`src/rtl/sop_pkg.sv`:
```
// sop_pkg: shared states, coefficient addresses and sum width for the sop sequencer
package sop_pkg;
  typedef enum logic [1:0] {IDLE, RUN, DRAIN} state_e;
  localparam logic [1:0] COEF11 = 2'd0;
  localparam logic [1:0] COEF12 = 2'd1;
  localparam logic [1:0] COEF21 = 2'd2;
  localparam logic [1:0] COEF22 = 2'd3;
  function automatic int sum_width(input int w);
    return 2 * w + 2;
  endfunction
endpackage

```
`src/rtl/sop_result_fifo.sv`:
```
// sop_result_fifo: first-word-fall-through result FIFO with registered head and occupancy count
module sop_result_fifo
  import sop_pkg::*;
#(
  parameter int WIDTH = 10,
  parameter int DEPTH = 4
) (
  input  logic                       clk,
  input  logic                       rst,
  input  logic                       push,
  input  logic [WIDTH-1:0]           push_data,
  input  logic                       pop,
  output logic                       out_valid,
  output logic [WIDTH-1:0]           out_data,
  output logic [$clog2(DEPTH+1)-1:0] count
);
  localparam int AW = DEPTH > 1 ? $clog2(DEPTH) : 1;
  localparam int CW = $clog2(DEPTH + 1);
  logic [WIDTH-1:0] mem_q [DEPTH];
  logic [WIDTH-1:0] mem_d [DEPTH];
  logic [AW-1:0] rd_q, rd_d, wr_q, wr_d;
  logic [CW-1:0] cnt_q, cnt_d;
  logic [WIDTH-1:0] head_q, head_d;
  logic do_pop;
  function automatic logic [AW-1:0] inc(input logic [AW-1:0] p);
    return p == AW'(DEPTH - 1) ? '0 : p + 1'b1;
  endfunction
  always_comb begin
    do_pop = pop && cnt_q != '0;
    mem_d = mem_q;
    if (push) mem_d[wr_q] = push_data;
    wr_d = push ? inc(wr_q) : wr_q;
    rd_d = do_pop ? inc(rd_q) : rd_q;
    cnt_d = cnt_q + CW'(push) - CW'(do_pop);
    head_d = cnt_d == '0 ? head_q : mem_d[rd_d];
  end
  always_ff @(posedge clk) mem_q <= mem_d;
  always_ff @(posedge clk) begin
    if (!rst) begin
      rd_q <= '0;
      wr_q <= '0;
      cnt_q <= '0;
      head_q <= '0;
    end else begin
      rd_q <= rd_d;
      wr_q <= wr_d;
      cnt_q <= cnt_d;
      head_q <= head_d;
    end
  end
  assign out_valid = cnt_q != '0;
  assign out_data = head_q;
  assign count = cnt_q;
endmodule

```
`src/rtl/sop_sequencer.sv`:
```
// sop_sequencer: feeds samples into sum_of_products, tags them and collects results in a credit-protected FIFO
module sop_sequencer
  import sop_pkg::*;
#(
  parameter int DATA_WIDTH = 4,
  parameter int PIPE_LAT = 2,
  parameter int DEPTH = 4
) (
  input  logic                                clk,
  input  logic                                rst,
  input  logic                                start,
  input  logic                                flush,
  output logic                                busy,
  input  logic                                coef_wr,
  input  logic [1:0]                          coef_addr,
  input  logic [DATA_WIDTH-1:0]               coef_wdata,
  input  logic                                in_valid,
  output logic                                in_ready,
  input  logic [DATA_WIDTH-1:0]               in_data,
  output logic [DATA_WIDTH-1:0]               sop_data,
  output logic [DATA_WIDTH-1:0]               sop_coef11,
  output logic [DATA_WIDTH-1:0]               sop_coef12,
  output logic [DATA_WIDTH-1:0]               sop_coef21,
  output logic [DATA_WIDTH-1:0]               sop_coef22,
  input  logic [sum_width(DATA_WIDTH)-1:0]    sop_sum,
  output logic                                out_valid,
  input  logic                                out_ready,
  output logic [sum_width(DATA_WIDTH)-1:0]    out_data
);
  localparam int SW = sum_width(DATA_WIDTH);
  localparam int CW = $clog2(DEPTH + 1);
  localparam int OW = $clog2(DEPTH + PIPE_LAT + 2);
  state_e state_q, state_d;
  logic [DATA_WIDTH-1:0] coef_q [4];
  logic [DATA_WIDTH-1:0] coef_d [4];
  logic [DATA_WIDTH-1:0] sop_data_q, sop_data_d;
  logic [PIPE_LAT:0] tag_q, tag_d;
  logic [CW-1:0] fifo_count;
  logic [OW-1:0] occ;
  logic accept;
  always_comb begin
    occ = OW'(fifo_count) + OW'($countones(tag_q));
    in_ready = state_q == RUN && occ < OW'(DEPTH);
    accept = in_valid && in_ready;
    coef_d = coef_q;
    if (state_q == IDLE && coef_wr) coef_d[coef_addr] = coef_wdata;
    sop_data_d = accept ? in_data : '0;
    tag_d = {tag_q[PIPE_LAT-1:0], accept};
    state_d = state_q == IDLE ? (start ? RUN : IDLE) :
              state_q == RUN  ? (flush ? DRAIN : RUN) :
              (tag_q == '0 ? IDLE : DRAIN);
  end
  always_ff @(posedge clk) begin
    if (!rst) begin
      state_q <= IDLE;
      coef_q <= '{default: '0};
      sop_data_q <= '0;
      tag_q <= '0;
    end else begin
      state_q <= state_d;
      coef_q <= coef_d;
      sop_data_q <= sop_data_d;
      tag_q <= tag_d;
    end
  end
  sop_result_fifo #(.WIDTH(SW), .DEPTH(DEPTH)) u_fifo (
    .clk      (clk),
    .rst      (rst),
    .push     (tag_q[PIPE_LAT]),
    .push_data(sop_sum),
    .pop      (out_ready),
    .out_valid(out_valid),
    .out_data (out_data),
    .count    (fifo_count)
  );
  assign busy = state_q != IDLE;
  assign sop_data = sop_data_q;
  assign sop_coef11 = coef_q[COEF11];
  assign sop_coef12 = coef_q[COEF12];
  assign sop_coef21 = coef_q[COEF21];
  assign sop_coef22 = coef_q[COEF22];
endmodule

```
`config.mk`:
```
export PLATFORM = ihp-sg13g2
export DESIGN_NAME = sop_sequencer
export DESIGN_NICKNAME = d
export VERILOG_FILES = /design/src/rtl/sop_pkg.sv /design/src/rtl/sop_result_fifo.sv /design/src/rtl/sop_sequencer.sv
export SDC_FILE = /design/constraint.sdc
export NUM_CORES = 1
export LEC_CHECK = 0
export BUFFER_PORTS_ARGS = -buffer_cell sg13g2_buf_2
export CAP_MARGIN = 20
export CORE_MARGIN = 35
export CORE_UTILIZATION = 52
export DETAILED_ROUTE_END_ITERATION = 10
export PLACE_DENSITY_LB_ADDON = 0.3
export SLEW_MARGIN = 20
export SYNTH_ARGS = -nofsm -noshare
export SYNTH_HDL_FRONTEND = slang
export SYNTH_SLANG_ARGS = --single-unit
```
`constraint.sdc`:
```
create_clock -name clk -period 1.1 [get_ports clk]
set_input_delay 0.22 -clock clk [delete_from_list [all_inputs] [get_ports clk]]
set_output_delay 0.22 -clock clk [all_outputs]
set_load 0.005 [all_outputs]
```
==> results of run 1 <==
worst max-delay path by stage:
stage,end,slack [ps],cells after the start
floorplan,u_fifo.out_data[4],-100,10
global placement,u_fifo.out_data[8],-240,9
detailed placement,u_fifo.out_data[8],-320,9
CTS,in_ready,-340,8
global route,in_ready,-500,8
finish,u_fifo.out_data[6],-430,11
power groups by stage:
| stage | combinational, W | sequential (W) | clock [W] |
|---|---|---|---|
| floorplan | 0.000225 | 0.00433 | 0 |
| global placement | 0.000360 | 0.00435 | 0 |
| detailed placement | 0.000374 | 0.00435 | 0 |
| CTS | 0.000394 | 0.00431 | 0.00197 |
| global route | 0.000448 | 0.00432 | 0.00209 |
| finish | 0.000407 | 0.00431 | 0.00194 |
state kept, by name (all words and copies together), names as in the netlist:
signal	cells
sop_coef21	4
u_fifo.rd_q	2
u_fifo.mem_q	40
tag_q	3
u_fifo.count	3
sop_coef12	4
u_fifo.wr_q	2
sop_coef22	4
sop_data	4
sop_coef11	4
state_q	2
u_fifo.out_data	10
per-layer routing:
| metal | GRT usage (%) | vias to the layer above |
|---|---|---|
| Metal1 | - | 1864 |
| Metal2 | 16.71 | 1650 |
| Metal3 | 9.006 | 184 |
| Metal4 | 0.1204 | 7 |
| Metal5 | 0 | - |
stage by stage:
step / util [%] / instance area [um2] / hold slack, ps / TNS, ps
2_1_floorplan: - / 7953 / 277.2 / -987.4
3_3_place_gp: 67.50 / 9076 / 293.3 / -2360
3_5_place_dp: 67.50 / 9076 / 294.8 / -3629
4_1_cts: 73.31 / 9856 / 17.36 / -3725
5_1_grt: 74.51 / 10020 / 1.474 / -7632
6_report: 74.51 / 10020 / 34.08 / -5285
cells in the mapped netlist:
library cell and instances:
or4_1 1, buf_8 3, nor2b_1 1, nand4_1 3, or2_1 1, dfrbpq_1 82, and2_1 21, a221oi_1 20
nor2b_2 1, a21o_1 1, nand2_1 24, a21oi_2 1, nor4_1 42, buf_2 10, o21ai_1 21, inv_4 1
xnor2_1 5, nor3_1 5, mux2_1 52, nor2_1 7, nand3_1 14, xor2_1 1, a21oi_1 11, nand2_2 1
nor3_2 1, tiehi 1, a22oi_1 11, buf_1 19, nand2b_1 5, inv_1 10, or3_1 1
logic make-up (layout without fill, tap and decap cells):
group,after synthesis,count (layout)
buf+inv,43,208
other cells,1,82
compound gates,65,65
flops,82,82
xor+xnor,6,6
mux,52,52
simple gates,128,128
layout make-up:
class	instances	area, um2
Inverter	11	65.32
Timing Repair Buffer	166	1700
Clock buffer	17	391.9
Fill cell	569	3427
Multi-Input combinational cell	251	3170
Sequential cell	82	4019
Tie cell	82	595.1
Clock inverter	14	76.20
timing repair:
item                                    in CTS  in global routing
endpoints found under the setup margin      33                 52
setup buffers                               10                  5
resized for setup                           29                 14
endpoints found under the hold margin        0                  2
hold buffers                                 0                  2
pin swaps                                   34                 23
==> key figures, run 1 <==
Status
  • Outcome: complete, but fails checks
  • Failing checks: fanout limit, setup timing

Clock tree
  • Worst-path clk slew: 40 ps
  • Skew-Pair Late Insertion Delay: 330 ps
  • Root Buffer: buf_4
  • Clock buffer depth: 2
  • Inserted Clock Buffers: 17
  • Clk sink count: 82
  • CTS H-tree lvls: 4
  • CTS tree: done

Die
  • FP Rows: 30
  • Taps Inserted: 0
  • Ports: 60
  • Die Wd: 188.9 um
  • Initial Utilization: between 50% and 60%
  • Die H: 188.9 um
  • Core box area: 0.01344 mm2
  • Die ar.: 0.03570 mm2

Synth
  • Cell taking the most area after synthesis: dfrbpq_1
  • Dominant cells by area after synthesis: dfrbpq_1 55%, mux2_1 13%, nor4_1 6.2%
  • Simple-Gate Fraction of Synth Area: 16.43%
  • Post-Syn Area: around 0.0074 mm2
  • Seq/Total Area, Yosys: 54.62%
  • Top-area cell type share of the netlist area: 54.62%
  • Mapped Cells: 377
  • Post-Syn Area per Cell: 19.51 um2
  • XOR/XNOR share of the synthesized area: around 1.2%
  • Compound-Gate Fraction of Synth Area: 9.886%
  • Distinct cells, synth: 31
  • Syn. warnings: 1
  • Largest family of logic cells by synthesized area: simple AND/OR/NAND/NOR gates
  • Post-synthesis mux area share: 12.83%
  • #FFs+latches synth: 82

STA
  • Fmax: 651.6 MHz
  • Crit share post-route: 139.5%
  • Max Clock Skew: 4.849 ps
  • Tmin final: between 1500 and 2000 ps
  • Max-fanout violation count: 1
  • Count of final hold-check violations: 0
  • Relative slew margins: between 80% and 90%
  • Unrepaired setup endpoints after global routing: true
  • Final WS setup: -434.7 ps
  • Slew at the pin closest to its max-slew limit: 330.8 ps
  • Final Max Slew Viols: 0
  • Final setup viols: 19

Drt
  • Drt drc: 0
  • Routed length on Metal3: 6814 um
  • Metal4 WL: 1013 um
  • Wl on Metal2: 9418 um
  • Top Metal Used: Metal5
  • Drt first pass iters: 5
  • WL final: around 17000 um
  • Vias: between 3000 and 4000
  • First DRT Iteration DRCs: 267
  • Post-route ant nets: 0
  • Avg WL per Cell: 27.72 um
  • Vias per cell: 5.947

Critical path
  • RR Startpoint: u_fifo.count[0]
  • Max stage delay on crit path: around 210 ps
  • Worst path slowest cell: dfrbpq_2
  • Crit Path Class: reg2reg
  • Buf+Inv Stages, Crit Path: 5
  • CP top delay family: buffers and inverters
  • Arrival time at the worst endpoint: 1750 ps
  • Crit path launch type: flop
  • R2r setup slk: -430 ps
  • Required @ worst endpoint: about 1300 ps
  • Crit path max fanout: 6
  • Critical path origin: u_fifo.count[0]
  • Cell chain of the critical path: buf_4 -> nor3_2 -> buf_8 -> inv_4 -> nand3_1 -> buf_2 -> buf_8 -> a221oi_1 -> nor4_2 -> a22oi_1 -> nand3_1
  • Cells on worst reg2reg path: 11
  • R2r endpoint: u_fifo.out_data[6]
  • Critical path capture point type: flop

Min path
  • WHS Path Cells: 2
  • Hold path start: in_data[2]
  • Hold endpoint: sop_data[2]
  • Worst hold path type: in2reg

Global route
  • Number of global-route vias before repair: 3600
  • Final global-route overflow total: 0
  • Tot GR Track Use: 6.264%
  • Wire length of the first global-routing pass: about 26000 um
  • Initial antenna violation count: 0
  • Largest net degree at the start of global routing: 17

Power and ir drop
  • Flop pwr share: 64.7%
  • Logic gate share of total power: 6.1%
  • Switching Fraction: approximately 16%
  • Total power: between 0.006 and 0.007 W
  • Pwr Density: 664.8 mW/mm2
  • Clock power share: approximately 30%
  • Peak VDD IR: 0.009231 V
  • Internal power: 0.005584 W
  • Net Switching: 0.001076 W
  • Leak: 287.7 nW

Layout
  • ANT cells: 0
  • Area Overhead vs Synth: 36.19%
  • Layout cell share with drive strength beyond 1: 25.68%
  • Commonest non-fill, non-tap cell in the layout: buf_2
  • Most frequent cells in the layout: 87 x buf_2, 82 x tiehi, 81 x dfrbpq_1, 52 x mux2_1, 48 x buf_1
  • Post-route insts no fill: 623
  • Layout net count: 638

Placement
  • Detailed Place HPWL: 12700 um
  • Port bufs: 59
  • Placed Cells: 575
  • Gpl congestion: 0.5103
  • DP Worst Slack: -322.7 ps

Run
  • Maxcap violations: 0
(Power assumes the default switching activity.)
==> run 2, diff against run 1 <==
--- a/config.mk
+++ b/config.mk
@@ -11,6 +11,7 @@
 export CORE_UTILIZATION = 52
 export DETAILED_ROUTE_END_ITERATION = 10
 export PLACE_DENSITY_LB_ADDON = 0.3
+export REMOVE_ABC_BUFFERS = 1
 export SLEW_MARGIN = 20
 export SYNTH_ARGS = -nofsm -noshare
 export SYNTH_HDL_FRONTEND = slang
==> run 2 against run 1 <==
Compared with the run above:
- the flow still finishes with violations (fanout limit, setup timing)
- via count decreased by 2.0%
- cell area is 0.83% lower
- core utilization decreased by 0.62 points
- largest cell class unchanged
==> key figures, run 2 (synthesis gave the netlist of run 1 again) <==
Status
  • Outcome: complete, but fails checks
  • Failing checks: fanout limit, setup timing

Die
  • Die H: about 190 um
  • Ports: 60
  • Taps Inserted: 0
  • FP Rows: 30
  • Die Wd: approximately 190 um
  • Die ar.: 0.03570 mm2
  • Core box area: 0.01344 mm2
  • Initial Utilization: 54.71%

STA
  • Crit share post-route: 130.5%
  • Max-fanout violation count: 1
  • Unrepaired setup endpoints after global routing: true
  • Final setup viols: 16
  • Count of final hold-check violations: 0
  • Max Clock Skew: 3.633 ps
  • Fmax: 696.8 MHz
  • Tmin final: 1435 ps
  • Setup TNS: -3703 ps
  • Slew at the pin closest to its max-slew limit: roughly 220 ps
  • Final WS setup: -335.1 ps
  • Relative slew margins: just over 90%
  • Final Max Slew Viols: 0

Critical path
  • Cells on worst reg2reg path: 9
  • Crit path max fanout: 7
  • R2r endpoint: u_fifo.out_data[2]
  • Most frequent CP cell: buf_1
  • Required @ worst endpoint: 1310 ps
  • R2r setup slk: -340 ps
  • Critical path capture point type: flop
  • CP top delay family: compound AO/OA/AOI/OAI gates
  • Buf+Inv Stages, Crit Path: 3
  • Max stage delay on crit path: around 200 ps
  • Cell chain of the critical path: buf_1 -> nor3_2 -> o21ai_1 -> buf_8 -> buf_1 -> a221oi_1 -> nor4_2 -> a22oi_1 -> nand3_1
  • Crit Path Class: reg2reg
  • Worst path slowest cell: dfrbpq_2
  • Arrival time at the worst endpoint: 1640 ps
  • Crit path launch type: flop
  • RR Startpoint: u_fifo.count[0]

Min path
  • Hold path start: in_data[3]
  • Worst hold path type: in2reg
  • WHS Path Cells: 2
  • Hold endpoint: sop_data[3]

Clock tree
  • CTS H-tree lvls: 4
  • Inserted Clock Buffers: 17
  • Skew-Pair Late Insertion Delay: 340 ps
  • CTS tree: done
  • Clock buffer depth: 2
  • Worst-path clk slew: 40 ps
  • Root Buffer: buf_4
  • Clk sink count: 82

Layout
  • Commonest non-fill, non-tap cell in the layout: tiehi
  • Layout net count: 621
  • FF+latch area: 0.004024 mm2
  • Most frequent cells in the layout: 82 x tiehi, 78 x dfrbpq_1, 72 x buf_2, 52 x mux2_1, 52 x buf_1
  • Max reg flops: 40
  • Biggest register: u_fifo.mem_q
  • ANT cells: 0
  • Layout cell share with drive strength beyond 1: 25.41%
  • Area Overhead vs Synth: 35.05%
  • Fillers: around 570
  • Final Core Density: 73.89%
  • Multi-input logic area: 0.003270 mm2

Run
  • Maxcap violations: 0

Placement
  • Port bufs: 59
  • Detailed Place HPWL: roughly 12000 um
  • Gpl congestion: 0.5488

Drt
  • Drt first pass iters: 5
  • Drt drc: 0
  • First DRT Iteration DRCs: around 260
  • Avg WL per Cell: roughly 27 um
  • Vias: 3632
  • Vias per cell: 5.993
  • Post-route ant nets: 0
  • WL final: 16480 um

Power and ir drop
  • Clock power share: around 29%
  • Internal power: 0.005584 W
  • Net Switching: approximately 0.0011 W
  • Peak VDD IR: ~0.012 V
  • Pwr Density: 669.1 mW/mm2
  • Logic gate share of total power: 6.0%
  • Flop pwr share: between 60% and 70%
  • Leak: 290.3 nW
  • Switching Fraction: 16.00%

Global route
  • Number of global-route vias before repair: 3662
  • Wire length of the first global-routing pass: 25270 um
  • Largest net degree at the start of global routing: 17
  • Tot GR Track Use: 6.119%
  • Initial antenna violation count: 0
  • Final global-route overflow total: 0
==> run 2: cell count changes in the layout (fill, tap and decap cells not counted), moves of 4 or more <==
cell    previous run  this run
buf_2             87        72
nor4_1            25        17
buf_4             18        13
buf_1             48        52
nor4_2            17        25
==> run 2: cell type report <==
type,count,area share (%)
Clock buffer,17,3.945
Clock inverter,14,0.7671
Inverter,11,0.6575
Multi-Input combinational cell,251,32.91
Sequential cell,82,40.51
Tie cell,82,5.991
Timing Repair Buffer,149,15.21
==> run 2: power by group through the flow <==
stage                     registers (W)  clock network, W  logic, W
after floorplan                 0.00433                 0  0.000217
after global placement          0.00435                 0  0.000354
after detailed placement        0.00435                 0  0.000362
after CTS                       0.00431           0.00198  0.000386
after global routing            0.00433           0.00209  0.000435
final                           0.00432           0.00193  0.000398
==> run 2: worst max path at each step <==
stage	to	depth (start not counted)	slack (ps)	from
3_3_place_gp	u_fifo.out_data[7]	9	-210	out_ready
6_report	u_fifo.out_data[2]	9	-340	u_fifo.count[0]
3_5_place_dp	u_fifo.out_data[3]	7	-250	tag_q[2]
5_1_grt	in_ready	8	-450	u_fifo.count[0]
4_1_cts	in_ready	8	-340	u_fifo.count[0]
2_1_floorplan	u_fifo.out_data[0]	6	-660	u_fifo.count[1]
==> run 2: repair_timing <==
| item | in CTS | in global routing |
|---|---|---|
| gates resized for setup | 37 | 7 |
| setup buffers | 6 | 2 |
| pin swaps | 4 | 9 |
| hold buffers | 0 | 0 |
| endpoints found under the setup margin | 29 | 45 |
==> run 2: routing by layer <==
| layer | wire length [um] | share of wire [%] | GRT usage [%] | vias to the layer above |
|---|---|---|---|---|
| Metal1 | - | - | - | 1824 |
| Metal2 | 8444 | 51 | 15.61 | 1638 |
| Metal5 | 0 | 0 | 0 | - |
| Metal3 | 7198 | 44 | 9.399 | 170 |
| Metal4 | 833 | 5.1 | 0.08429 | 0 |
==> run 2: worst reg2reg max path, delay by kind of cell (launching register included) <==
family	cells	stage delay (ps)
simple gates	3	350
flops	1	200
compound gates	3	460
buf+inv	3	300
==> run 2: stage by stage <==
step / power (W) / setup WS, ps / instance area (um2) / std cells / hold slack, ps
final: 0.006647 / -335.1 / 9934 / 606 / 29.44
after floorplan: 0.004544 / -657.4 / 7644 / 426 / 277.2
after global routing: 0.006851 / -445.1 / 9934 / 606 / -3.748
after global placement: 0.004702 / -205.8 / 9016 / 567 / 289.2
after CTS: 0.006676 / -336.0 / 9870 / 604 / 12.87
after detailed placement: 0.004716 / -254.0 / 9016 / 567 / 294.4
==> run 3, diff against run 2 <==
--- a/config.mk
+++ b/config.mk
@@ -12,6 +12,7 @@
 export DETAILED_ROUTE_END_ITERATION = 10
 export PLACE_DENSITY_LB_ADDON = 0.3
 export REMOVE_ABC_BUFFERS = 1
+export SKIP_LAST_GASP = 1
 export SLEW_MARGIN = 20
 export SYNTH_ARGS = -nofsm -noshare
 export SYNTH_HDL_FRONTEND = slang
==> run 3 against run 2 <==
Compared with the run above:
- the run still ends with fanout limit, setup timing unresolved
- register-to-register slack hardly changed
- clock skew about the same
- cell area unchanged
- fmax hardly changed
- clock power about the same
- non-clock buffer count unchanged
- via count about the same
- global-route usage unchanged
- first-iteration DRC count is 6.5% lower
- sequential power about the same
==> key figures, run 3 (synthesis gave the netlist of run 1 again) <==
STA
  • Final Max Slew Viols: 0
  • Count of final hold-check violations: 0
  • Max-fanout violation count: 1
  • Relative slew margins: 91.35%
  • Crit share post-route: 130.5%
  • Final setup viols: 16
  • Tmin final: 1436 ps
  • Slew at the pin closest to its max-slew limit: approximately 220 ps
  • Fmax: about 700 MHz
  • Final WS setup: -335.8 ps
  • Max Clock Skew: 3.831 ps
  • Unrepaired setup endpoints after global routing: true

Critical path
  • RR Startpoint: u_fifo.count[0]
  • Crit path launch type: flop
  • CP endpoint: in_ready
  • Critical path capture point type: primary output
  • Required @ worst endpoint: 880 ps
  • R2r setup slk: -330 ps
  • R2r endpoint: u_fifo.out_data[2]
  • Crit path max fanout: 5
  • Critical path origin: u_fifo.count[0]
  • Crit Path Class: reg2out
  • Cells on worst reg2reg path: 9
  • Arrival time at the worst endpoint: 1220 ps

Drt
  • Drt first pass iters: 5
  • Vias: 3634
  • WL final: 16490 um
  • Drt drc: 0
  • Post-route ant nets: 0
  • First DRT Iteration DRCs: ~240
  • Vias per cell: 5.997
  • Avg WL per Cell: between 20 and 30 um

Clock tree
  • Inserted Clock Buffers: 17
  • CTS tree: done
  • Clock buffer depth: 2
  • Clk sink count: 82
  • Root Buffer: buf_4
  • Worst-path clk slew: 30 ps
  • Skew-Pair Late Insertion Delay: 340 ps
  • CTS H-tree lvls: 4

Die
  • FP Rows: 30
  • Die ar.: 0.03570 mm2
  • Ports: 60
  • Initial Utilization: 54.71%
  • Die H: 188.9 um
  • Core box area: 0.01344 mm2
  • Taps Inserted: 0
  • Die Wd: between 150 and 200 um

Layout
  • Commonest non-fill, non-tap cell in the layout: tiehi
  • Fillers: between 500 and 600
  • Most frequent cells in the layout: 82 x tiehi, 78 x dfrbpq_1, 72 x buf_2, 52 x mux2_1, 52 x buf_1
  • Layout net count: 621
  • Post-route insts no fill: 606
  • Area Overhead vs Synth: 35.05%
  • Layout cell share with drive strength beyond 1: around a quarter
  • Biggest register: u_fifo.mem_q
  • Max reg flops: 40
  • ANT cells: 0

Power and ir drop
  • Peak VDD IR: around 0.012 V
  • Net Switching: 0.001068 W
  • Internal power: approximately 0.0056 W
  • Clock power share: 29.1%
  • Pwr Density: 669.6 mW/mm2
  • Flop pwr share: 64.9%
  • Logic gate share of total power: 6.0%
  • Leak: 290.3 nW
  • Switching Fraction: 16.05%

Run
  • Maxcap violations: 0

Global route
  • Number of global-route vias before repair: 3661
  • Wire length of the first global-routing pass: ~25000 um
  • Most Crowded Layer GR: Metal2
  • Final global-route overflow total: 0
  • Routing usage on Metal3: 9.399%
  • Metal4 Use GR: 0.08429%
  • Largest net degree at the start of global routing: 17
  • Tot GR Track Use: under 10%
  • Initial antenna violation count: 0
  • Metal2 Use GR: 15.61%

Placement
  • Placed Cells: about 570
  • Detailed Place HPWL: between 10000 and 15000 um
  • DP Worst Slack: -254.0 ps
  • Port bufs: 59
  • Gpl congestion: approximately 0.55

Status
  • Failing checks: fanout limit, setup timing
  • Outcome: complete, but fails checks

Min path
  • Worst hold path type: in2reg
-- run 3: cell counts in the layout (fill, tap and decap cells not counted) --
No cell type changed its count.
-- run 3: worst min path at each step --
stage                          to     startpoint  slack [ps]  cells after the start
finish                sop_data[3]     in_data[3]          30                      2
global route          sop_data[3]     in_data[3]          -4                      2
CTS                   sop_data[3]     in_data[3]          10                      2
detailed placement  sop_coef11[0]  sop_coef11[0]         290                      2
global placement    sop_coef11[0]  sop_coef11[0]         290                      2
floorplan                tag_q[2]       tag_q[1]         280                      2
-- run 3: metrics by stage --
step / hold WS, ps / instance area (um2) / TNS, ps / utilization, % / total power, W
after floorplan: 277.2 / 7644 / -12160 / - / 0.004544
after global placement: 289.2 / 9016 / -2411 / 67.06 / 0.004702
after detailed placement: 294.4 / 9016 / -2873 / 67.06 / 0.004716
after CTS: 12.87 / 9850 / -2949 / 73.27 / 0.006675
after global routing: -3.748 / 9934 / -5670 / 73.89 / 0.006851
final: 28.56 / 9934 / -3709 / 73.89 / 0.006652
-- run 3: power groups by stage --
stage	sequential (W)	combinational, W	clock [W]
after floorplan	0.00433	0.000217	0
after global placement	0.00435	0.000354	0
after detailed placement	0.00435	0.000362	0
after CTS	0.00431	0.000384	0.00198
after global routing	0.00433	0.000435	0.00209
final	0.00432	0.000397	0.00194
-- run 3: final cells by class --
type	instances	area, um2	share of cell area [%]
Timing Repair Buffer	149	1511	15.21
Clock inverter	14	76.20	0.7671
Sequential cell	82	4024	40.51
Multi-Input combinational cell	251	3270	32.91
Tie cell	82	595.1	5.991
Clock buffer	17	391.9	3.945
Inverter	11	65.32	0.6575
-- run 3: what timing repair did --
item / CTS / global route
pin swaps: 4 / 9
gates resized for setup: 35 / 9
gates cloned: 0 / 0
setup endpoints to repair: 29 / 44
setup buffers: 6 / 2
hold buffers: 0 / 0
-- run 3: critical path, stage by stage (launching register included) --
cell and delay (ps):
dfrbpq_2 200, buf_8 80, a21oi_2 50, o21ai_1 100, a22oi_1 80, xnor2_1 120, buf_1 90, nor3_2 60
buf_2 90
-- run 3: metal layers --
metal   wire (um)  share of wire [%]  up-vias
Metal1          -                  -     1826
Metal2       8330                 51     1631
Metal3       7207                 44      173
Metal4        941                5.7        4
Metal5          6              0.036        -
